File: config.mk
export PLATFORM = ihp-sg13g2
export DESIGN_NAME = regwr_port_arbiter
export DESIGN_NICKNAME = d
export VERILOG_FILES = /design/src/rtl/rf_ctrl_pkg.sv /design/src/rtl/regwr_rr_select.sv /design/src/rtl/regwr_port_arbiter.sv
export SDC_FILE = /design/constraint.sdc
export NUM_CORES = 2
export LEC_CHECK = 0
export BUFFER_PORTS_ARGS = -buffer_cell sg13g2_buf_2
export CORE_ASPECT_RATIO = 0.5
export CORE_MARGIN = 24
export CORE_UTILIZATION = 60
export CTS_CLUSTER_SIZE = 6
export DETAILED_ROUTE_END_ITERATION = 16
export PLACE_DENSITY = 0.82
export SLEW_MARGIN = 15
export SYNTH_ARGS = -nofsm -noshare
export SYNTH_HDL_FRONTEND = slang
export SYNTH_HIERARCHICAL = 1
export SYNTH_SLANG_ARGS = --single-unit
File: constraint.sdc
create_clock -name clk -period 6.75 [get_ports clk]
set_input_delay 1.0125 -clock clk [delete_from_list [all_inputs] [get_ports clk]]
set_output_delay 1.0125 -clock clk [all_outputs]
set_load 0.02 [all_outputs]
File: src/rtl/rf_ctrl_pkg.sv
// rf_ctrl_pkg: shared constants and types for the register-file write path.
// Holds the default sizing used by the write-port arbiter and the
// write-port record that the register-file wrappers consume.
package rf_ctrl_pkg;

    localparam int NUM_REQ      = 8;
    localparam int NUM_WR_PORTS = 6;
    localparam int SRAM_INDEX   = 6;
    localparam int SRAM_WIDTH   = 32;

    typedef struct packed {
        logic                  we;
        logic [SRAM_INDEX-1:0] addr;
        logic [SRAM_WIDTH-1:0] data;
    } wr_port_t;

    // Increment an index and wrap it back to 0 at the modulus.
    function automatic int wrap_inc(input int idx, input int modulus);
        return (idx + 1 >= modulus) ? 0 : idx + 1;
    endfunction

endpackage

File: src/rtl/regwr_rr_select.sv
// regwr_rr_select: combinational rotate-and-select-first-N.
// Scans requesters starting at ptr, grants the first NUM_WR_PORTS valid ones,
// reports which requester landed on each port and the last one granted.
module regwr_rr_select
    import rf_ctrl_pkg::*;
#(
    parameter int  NUM_REQ      = rf_ctrl_pkg::NUM_REQ,
    parameter int  NUM_WR_PORTS = rf_ctrl_pkg::NUM_WR_PORTS,
    localparam int PTR_W        = (NUM_REQ > 1) ? $clog2(NUM_REQ) : 1
) (
    input  logic [NUM_REQ-1:0]      valid,
    input  logic [PTR_W-1:0]        ptr,
    output logic [NUM_REQ-1:0]      grant,
    output logic [PTR_W-1:0]        port_idx [NUM_WR_PORTS],
    output logic [NUM_WR_PORTS-1:0] port_used,
    output logic [PTR_W-1:0]        last_idx,
    output logic                    any_grant
);

    int cnt;

    // Walk scan positions in rotated order and hand out ports in that order.
    always_comb begin
        grant     = '0;
        port_used = '0;
        last_idx  = ptr;
        any_grant = 1'b0;
        cnt       = 0;
        for (int k = 0; k < NUM_WR_PORTS; k++) begin
            port_idx[k] = '0;
        end
        for (int i = 0; i < NUM_REQ; i++) begin
            for (int r = 0; r < NUM_REQ; r++) begin
                if ((r == (int'(ptr) + i) % NUM_REQ) && valid[r] && (cnt < NUM_WR_PORTS)) begin
                    grant[r] = 1'b1;
                    for (int k = 0; k < NUM_WR_PORTS; k++) begin
                        if (k == cnt) begin
                            port_idx[k]  = PTR_W'(r);
                            port_used[k] = 1'b1;
                        end
                    end
                    last_idx  = PTR_W'(r);
                    any_grant = 1'b1;
                    cnt       = cnt + 1;
                end
            end
        end
    end

endmodule

File: src/rtl/regwr_port_arbiter.sv
// regwr_port_arbiter: shares the register-file write ports among writeback
// sources with a rotating round-robin pointer and a registered output stage.
// Optional feature macro RFWR_CONFLICT_CHECK_EN: suppress same-address
// duplicates within one scan (earlier requester wins) and pulse conflict_o.
module regwr_port_arbiter
    import rf_ctrl_pkg::*;
#(
    parameter int  NUM_REQ      = rf_ctrl_pkg::NUM_REQ,
    parameter int  NUM_WR_PORTS = rf_ctrl_pkg::NUM_WR_PORTS,
    parameter int  SRAM_INDEX   = rf_ctrl_pkg::SRAM_INDEX,
    parameter int  SRAM_WIDTH   = rf_ctrl_pkg::SRAM_WIDTH,
    localparam int PTR_W        = (NUM_REQ > 1) ? $clog2(NUM_REQ) : 1
) (
    input  logic                               clk,
    input  logic                               reset,
    input  logic                               stall_i,
    input  logic [NUM_REQ-1:0]                 req_valid_i,
    input  logic [NUM_REQ*SRAM_INDEX-1:0]      req_addr_i,
    input  logic [NUM_REQ*SRAM_WIDTH-1:0]      req_data_i,
    output logic [NUM_REQ-1:0]                 req_ready_o,
    output logic [NUM_WR_PORTS-1:0]            we_o,
    output logic [NUM_WR_PORTS*SRAM_INDEX-1:0] addrwr_o,
    output logic [NUM_WR_PORTS*SRAM_WIDTH-1:0] datawr_o,
    output logic                               conflict_o
);

    logic [PTR_W-1:0]        ptr;
    logic [SRAM_INDEX-1:0]   req_addr [NUM_REQ];
    logic [SRAM_WIDTH-1:0]   req_data [NUM_REQ];
    logic [NUM_REQ-1:0]      dup_mask;
    logic [NUM_REQ-1:0]      eligible;
    logic [NUM_REQ-1:0]      grant;
    logic [PTR_W-1:0]        port_idx [NUM_WR_PORTS];
    logic [NUM_WR_PORTS-1:0] port_used;
    logic [PTR_W-1:0]        last_idx;
    logic                    any_grant;

    logic [NUM_WR_PORTS-1:0] we_q;
    logic [SRAM_INDEX-1:0]   addr_q [NUM_WR_PORTS];
    logic [SRAM_WIDTH-1:0]   data_q [NUM_WR_PORTS];

    // Split the flat request buses into per-requester slices.
    always_comb begin
        for (int r = 0; r < NUM_REQ; r++) begin
            req_addr[r] = req_addr_i[r*SRAM_INDEX +: SRAM_INDEX];
            req_data[r] = req_data_i[r*SRAM_WIDTH +: SRAM_WIDTH];
        end
    end

`ifdef RFWR_CONFLICT_CHECK_EN
    // Mask any valid requester whose address matches one earlier in scan order.
    always_comb begin
        dup_mask = '0;
        for (int r = 0; r < NUM_REQ; r++) begin
            for (int j = 0; j < NUM_REQ; j++) begin
                if ((j != r) && req_valid_i[j] && req_valid_i[r] &&
                    (req_addr[j] == req_addr[r]) &&
                    (((j - int'(ptr) + NUM_REQ) % NUM_REQ) < ((r - int'(ptr) + NUM_REQ) % NUM_REQ))) begin
                    dup_mask[r] = 1'b1;
                end
            end
        end
    end

    logic conflict_q;

    // Register a collision flag alongside the writes it affected.
    always_ff @(posedge clk or posedge reset) begin
        if (reset) begin
            conflict_q <= 1'b0;
        end else begin
            conflict_q <= !stall_i && (|dup_mask);
        end
    end

    assign conflict_o = conflict_q;
`else
    assign dup_mask   = '0;
    assign conflict_o = 1'b0;
`endif

    assign eligible = req_valid_i & ~dup_mask;

    regwr_rr_select #(
        .NUM_REQ      (NUM_REQ),
        .NUM_WR_PORTS (NUM_WR_PORTS)
    ) u_sel (
        .valid     (eligible),
        .ptr       (ptr),
        .grant     (grant),
        .port_idx  (port_idx),
        .port_used (port_used),
        .last_idx  (last_idx),
        .any_grant (any_grant)
    );

    assign req_ready_o = (reset || stall_i) ? '0 : grant;

    // Capture granted writes into the port register and advance the pointer.
    always_ff @(posedge clk or posedge reset) begin
        if (reset) begin
            ptr  <= '0;
            we_q <= '0;
            for (int k = 0; k < NUM_WR_PORTS; k++) begin
                addr_q[k] <= '0;
                data_q[k] <= '0;
            end
        end else begin
            for (int k = 0; k < NUM_WR_PORTS; k++) begin
                if (!stall_i && port_used[k]) begin
                    we_q[k]   <= 1'b1;
                    addr_q[k] <= req_addr[port_idx[k]];
                    data_q[k] <= req_data[port_idx[k]];
                end else begin
                    we_q[k]   <= 1'b0;
                    addr_q[k] <= '0;
                    data_q[k] <= '0;
                end
            end
            if (!stall_i && any_grant) begin
                ptr <= PTR_W'(wrap_inc(int'(last_idx), NUM_REQ));
            end
        end
    end

    // Flatten the per-port registers onto the register-file buses.
    always_comb begin
        we_o = we_q;
        for (int k = 0; k < NUM_WR_PORTS; k++) begin
            addrwr_o[k*SRAM_INDEX +: SRAM_INDEX] = addr_q[k];
            datawr_o[k*SRAM_WIDTH +: SRAM_WIDTH] = data_q[k];
        end
    end

endmodule
# After elaboration in Yosys (flattened, before gate mapping)
# Index checks and enable logic that the tools add are counted.
[totals]
wordCells = 1944
reg_bits = 237
output_inout_bits = 243
[classes]
n_lt_le_gt_ge = 70
addsub = 70
mux = 1192
eq_ne = 371
n_reduce_logical = 214
bitwise = 13
[op_table]
columns = ["operator", "count"]
rows = [
  ["equality test 3 x 32 -> 1 bit, first input constant", 124],
  ["equality test 4 x 32 -> 1 bit, first input constant", 124],
  ["2-to-1 mux 32 bit", 80],
  ["zero test 32 bit", 71],
  ["equality test 2 x 32 -> 1 bit, first input constant", 62],
  ["< comparator 32 x 4 -> 1 bit, second input constant", 62],
  ["adder 32 x 2 -> 32 bit, second input constant", 61],
  ["2-to-1 mux 3 bit", 437],
  ["2-to-1 mux 18 bit", 63],
  ["binary-select mux 32 bit (select 3 bit)", 6],
  ["2-to-1 mux 1 bit", 518],
  ["2-to-1 mux 6 bit", 81],
  ["logical AND 1 bit", 134],
  ["equality test 4 bit, first input constant", 28],
  ["binary-select mux 6 bit (select 3 bit)", 6],
  ["equality test 3 x 4 -> 1 bit, first input constant", 14],
  ["equality test 2 x 4 -> 1 bit, first input constant", 7],
  [">= comparator 4 bit, second input constant", 7],
  ["inverter 3 -> 4 bit", 6],
  ["OR reduction 3 bit", 7],
  ["adder 3 bit, second input constant", 4],
  ["equality test 3 bit, first input constant", 4],
  ["2-to-1 mux 8 bit", 1],
  ["bitwise AND 1 bit, first input constant", 7],
  ["12 further kinds", 16],
]

# Depth between registers and ports, before layout
[logic_depth]
word_depth = 197
mapped_depth = 44
ltp_nobuf = 25

# By module
# The synthesis kept the hierarchy.
[modules_own_cells]
columns = ["mod", "instances", "cells_per_inst", "area_per_inst_um2"]
rows = [
  ["regwr_port_arbiter", 1, 2996, 52927.9],
  ["regwr_rr_select", 1, 1292, 12454.6],
]

# Worst setup path after synthesis
# Ideal clock, no wire load.
[synth_path]
kind = "input-to-output"
startpoint = "input req_valid_i[5]"
endpoint = "output req_ready_o[7]"
path_stages = 35
setup_slack_ns = 0.683
arrival_ns = 5.055
path_cell_list = "buf_4 > mux2_1 > buf_4 > a22oi_1 > buf_2 > buf_2 > nand3_1 > a221oi_1 > a221oi_1 > buf_2 > mux2_1 > nand4_1 > a221oi_1 > buf_2 > or2_1 > buf_4 > and3_2 > buf_4 > xnor2_1 > a221oi_1 > nor2_2 > mux2_1 > or3_1 > buf_2 > a221oi_1 > buf_4 > or2_1 > buf_4 > o21ai_1 > a21o_1 > buf_4 > a22oi_1 > nor2_1 > a221oi_1 > and2_1"
[synth_between]
elab_chain_len = 178
word_cells_on_any_way = 249
cone_classes = "57 x add/sub; 58 x order compare; 67 x mux; 67 x reduce/logical"
[synth_lines]
columns = ["item", "line_no", "text"]
rows = [
  ["start, declared", "regwr_port_arbiter.sv:17", "input logic [NUM_REQ-1:0] req_valid_i,"],
  ["logical AND 1 bit (2 in series)", "regwr_rr_select.sv:34", "if ((r == (int'(ptr) + i) % NUM_REQ) && valid[r] && (cnt < NUM_WR_PORTS)) begin"],
  ["2-to-1 mux 32 bit", "regwr_rr_select.sv:34", ""],
  ["< comparator 32 x 4 -> 1 bit", "regwr_rr_select.sv:34", ""],
  ["logical AND 1 bit", "regwr_rr_select.sv:34", ""],
  ["2-to-1 mux 32 bit", "regwr_rr_select.sv:34", ""],
  ["< comparator 32 x 4 -> 1 bit", "regwr_rr_select.sv:34", ""],
  ["logical AND 1 bit", "regwr_rr_select.sv:34", ""],
  ["2-to-1 mux 32 bit", "regwr_rr_select.sv:34", ""],
  ["(+162 left out)", "n/a", ""],
  ["< comparator 32 x 4 -> 1 bit", "regwr_rr_select.sv:34", ""],
  ["logical AND 1 bit", "regwr_rr_select.sv:34", ""],
  ["2-to-1 mux 32 bit", "regwr_rr_select.sv:34", ""],
  ["< comparator 32 x 4 -> 1 bit", "regwr_rr_select.sv:34", ""],
  ["logical AND 1 bit", "regwr_rr_select.sv:34", ""],
  ["2-to-1 mux 1 bit *", "regwr_rr_select.sv:34", ""],
  ["named net grant[7]", "regwr_port_arbiter.sv:32", "logic [NUM_REQ-1:0] grant;"],
  ["2-to-1 mux 8 bit *", "regwr_port_arbiter.sv:97", "assign req_ready_o = (reset || stall_i) ? '0 : grant;"],
  ["end, declared", "regwr_port_arbiter.sv:20", "output logic [NUM_REQ-1:0] req_ready_o,"],
]
# The timed path passes the listed nets; every way through them passes the cells marked *.

# Worst setup path in the final report
[layout_path]
startpoint = "input req_valid_i[5]"
endpoint = "output req_ready_o[6]"
[layout_between]
elab_chain_len = 175
word_cells_on_any_way = 245
cone_classes = "56 x add/sub; 57 x order compare; 66 x mux; 66 x reduce/logical"
[layout_lines]
columns = ["item", "line_no"]
rows = [
  ["logical AND 1 bit (2 in series)", "regwr_rr_select.sv:34"],
  ["2-to-1 mux 32 bit", "regwr_rr_select.sv:34"],
  ["< comparator 32 x 4 -> 1 bit", "regwr_rr_select.sv:34"],
  ["logical AND 1 bit", "regwr_rr_select.sv:34"],
  ["2-to-1 mux 32 bit", "regwr_rr_select.sv:34"],
  ["< comparator 32 x 4 -> 1 bit", "regwr_rr_select.sv:34"],
  ["logical AND 1 bit", "regwr_rr_select.sv:34"],
  ["2-to-1 mux 32 bit", "regwr_rr_select.sv:34"],
  ["(+159 left out)", "n/a"],
  ["< comparator 32 x 4 -> 1 bit", "regwr_rr_select.sv:34"],
  ["logical AND 1 bit", "regwr_rr_select.sv:34"],
  ["2-to-1 mux 32 bit", "regwr_rr_select.sv:34"],
  ["< comparator 32 x 4 -> 1 bit", "regwr_rr_select.sv:34"],
  ["logical AND 1 bit", "regwr_rr_select.sv:34"],
  ["2-to-1 mux 1 bit *", "regwr_rr_select.sv:34"],
  ["named net grant[6]", "regwr_port_arbiter.sv:32"],
  ["2-to-1 mux 8 bit *", "regwr_port_arbiter.sv:97"],
]
# Marks and branches as above.

==> summary.md <==
| Metric | Value |
|---|---|
| Status | finished, final reports clean |
| Clk root buf | buf_16 |
| Fin. Hold Viols | 0 |
| Initial Util | 60.8% |
| CTS tree | done |
| Fillers | 5,501 |
| Htree depth | 3 |
| Critical Path Source Type | primary input |
| Maxcap violations | 0 |
| DR iter-0 viols | 5,659 |
| Area grow syn2layout | 0.846% |
| Total GRT Usage | 17.3% |
| Setup crit end kind | output pin |
| Initial antenna violation count | 1 |
| HPWL Detailed | 164,000 µm |
| Ant. Diodes | 0 |
| Total die area | 145,000 µm² |
| Critical path class | primary input to output pin |
| Worst-margin pin slew | 647 ps |
| Synthesized area per cell | 15.2 µm² |
| Metal3 WL | 83,600 µm |
| Global route overflow | 0 |
| Crit path time final | 6680 ps |
| CTS buffer count | 49 |
| Largest net degree at the start of global routing | 9 |
| Hold_sp | ptr[1] |
| Setup violators final | 0 |
| Placer Congestion | 0.653 |
| I/O pins | 558 |
| Die width | 515 µm |
| DRC viols | 0 |
| CTS Hold Buffers Added | 0 |
| Mapped Nets | 4,603 |
| Slew Limit Fails | 0 |
| Wire per inst | 41.7 µm |
| Worst rel slew slack | 74.2% |
| Yosys cell types | 42 |
| Slowest cell on crit path | nand4_1 |
| Commonest non-fill, non-tap cell in the layout | mux2_1 |
| Die height | 281 µm |
| Critical Path Max Stage Delay | 360 ps |
| Fin util | 61.3% |
| Most frequent cells in the layout | mux2_1 (936), nand3_1 (746), buf_2 (694) |
| CTS sink cnt | 237 |
| Tapcells | 0 |
| Via count | 40,102 |
| Row count | 61 |
| Clock skew | 11.9 ps |
| First-pass GRT wire length | 293,000 µm |
| Max FO, Critical Path | 8 |
| WL Metal4 | 32,700 µm |
| Peak Freq | 150 MHz |
| CP startpoint | req_valid_i[5] |
| Insertion delay to the later sink of the worst-skew pair | 280 ps |
| Nets | 5,248 |
| CP most frequent cell | buf_1 |
| Cell count after synthesis | 4,288 |
| Clk buf depth | 3 |
| Core Footprint | 108,000 µm² |
| Post-synthesis sequential area ratio | 17.8% |
| Arrival time worst endpoint | 5670 ps |
| Total Wirelength | 206,000 µm |
| Vias in the first global route | 35,879 |
| I/O Buffers | 556 |
| Ys Warns | 4 |
| DRT Pass-1 Iters | 5 |
| Layout cell share with drive strength beyond 1 | 18.6% |
| Post-Synthesis Cell Area | 65,400 µm² |
| Yosys reg bits | 237 |
| Hold Path Class | register to register |
| Wl on Metal2 | 87,600 µm |
| Pins over their fanout limit | 0 |
| Remaining antenna violation count | 0 |
| Clock transition at path regs | 20 ps |
| Period utilization | 98.9% |
| Dpl cell area | 62,900 µm² |
| Final Cell Area | 65,900 µm² |
| Vias/cell | 8.13 |
| Critical Path RT | 5740 ps |
| R2R Path Start | ptr[0] |
area by class of cell:
class                           instances  area (µm²)  share of cell area [%]
Timing Repair Buffer                 1374       12400                    18.9
Inverter                               37         234                   0.355
Tie cell                                1        7.26                  0.0110
Clock buffer                           50        2250                    3.41
Multi-Input combinational cell       3233       39400                    59.7
Sequential cell                       237       11600                    17.6
worst paths after layout:
| check | endpoint | slack [ps] | depth (start not counted) |
|---|---|---|---|
| setup / recovery | req_ready_o[6] | 70 | 31 |
| hold / removal | ptr[1] | 370 | 2 |
| setup reg to reg | datawr_o[32] | 320 | 36 |
| hold reg to reg | ptr[1] | 370 | 2 |
| max in group asynchronous | datawr_o[180] | 4160 | 7 |
| min in group asynchronous | datawr_o[129] | 1140 | 2 |
worst max-delay path, delay by kind of cell:
family / cells / cell delay (ps)
xor gates and xnor gates: 2 / 220
buffers and inverters: 11 / 1470
muxes: 2 / 390
and+or+nand+nor: 8 / 1240
AOI/OAI and AO/OA: 8 / 1340
layer usage:
metal | global-route usage (%) | vias to the layer above | part of all wire, %
Metal1 | - | 16993 | -
Metal2 | 41.2 | 18494 | 43
Metal3 | 25.7 | 4355 | 41
Metal4 | 3.94 | 260 | 16
Metal5 | 0.137 | - | 0.97
cell families after synthesis:
logic type / share of synthesized area, %
buffers and inverters: 22.1
xor gates and xnor gates: 1.33
muxes: 26.1
DFF: 17.8
other: 0.0111
and+or+nand+nor: 27.2
AOI/OAI and AO/OA: 5.48
sequential cells by signal, summed over array words and instances, names as in the netlist:
signal / cells
ptr: 3
we_o: 6
datawr_o: 192
addrwr_o: 36
synth_stat cells, drive strengths merged:
| master | number | area (µm²) |
|---|---|---|
| nor3 | 56 | 530 |
| xor2 | 11 | 160 |
| nand3b | 13 | 165 |
| buf | 780 | 14200 |
| and2 | 67 | 615 |
| a22oi | 33 | 358 |
| nor2b | 42 | 425 |
| o21ai | 121 | 1100 |
| or3 | 11 | 140 |
| a21oi | 108 | 991 |
| mux2 | 938 | 17000 |
| xnor2 | 49 | 711 |
| dfrbpq | 237 | 11600 |
| nand2 | 181 | 1340 |
| inv | 37 | 234 |
| or4 | 4 | 58.1 |
| nand2b | 42 | 381 |
| a21o | 28 | 356 |
| nor2 | 164 | 1230 |
| tielo | 1 | 7.26 |
| nand3 | 746 | 6770 |
| mux4 | 1 | 38.1 |
| and3 | 12 | 152 |
| nand4 | 487 | 5300 |
| and4 | 6 | 87.1 |
| a221oi | 54 | 784 |
| or2 | 31 | 281 |
| nor4 | 28 | 316 |
through the flow:
stage,cells,hold WS (ps),worst slack (ps),setup TNS [ps]
4_1_cts,4864,366,2.01,0
2_1_floorplan,4288,281,683,0
6_report,4932,367,71.4,0
3_3_place_gp,4801,343,-136,-5350
3_5_place_dp,4801,360,-376,-47580
5_1_grt,4932,399,-114,-391
timing repair:
action,CTS,global route
setup endpoints to repair,34,233
cloned,0,0
pin swaps,9,46
setup buffers,13,68
gates resized for setup,4,41
Power is not shown: default switching activity piles up to over one toggle a cycle in this logic, so the estimate is an artifact.
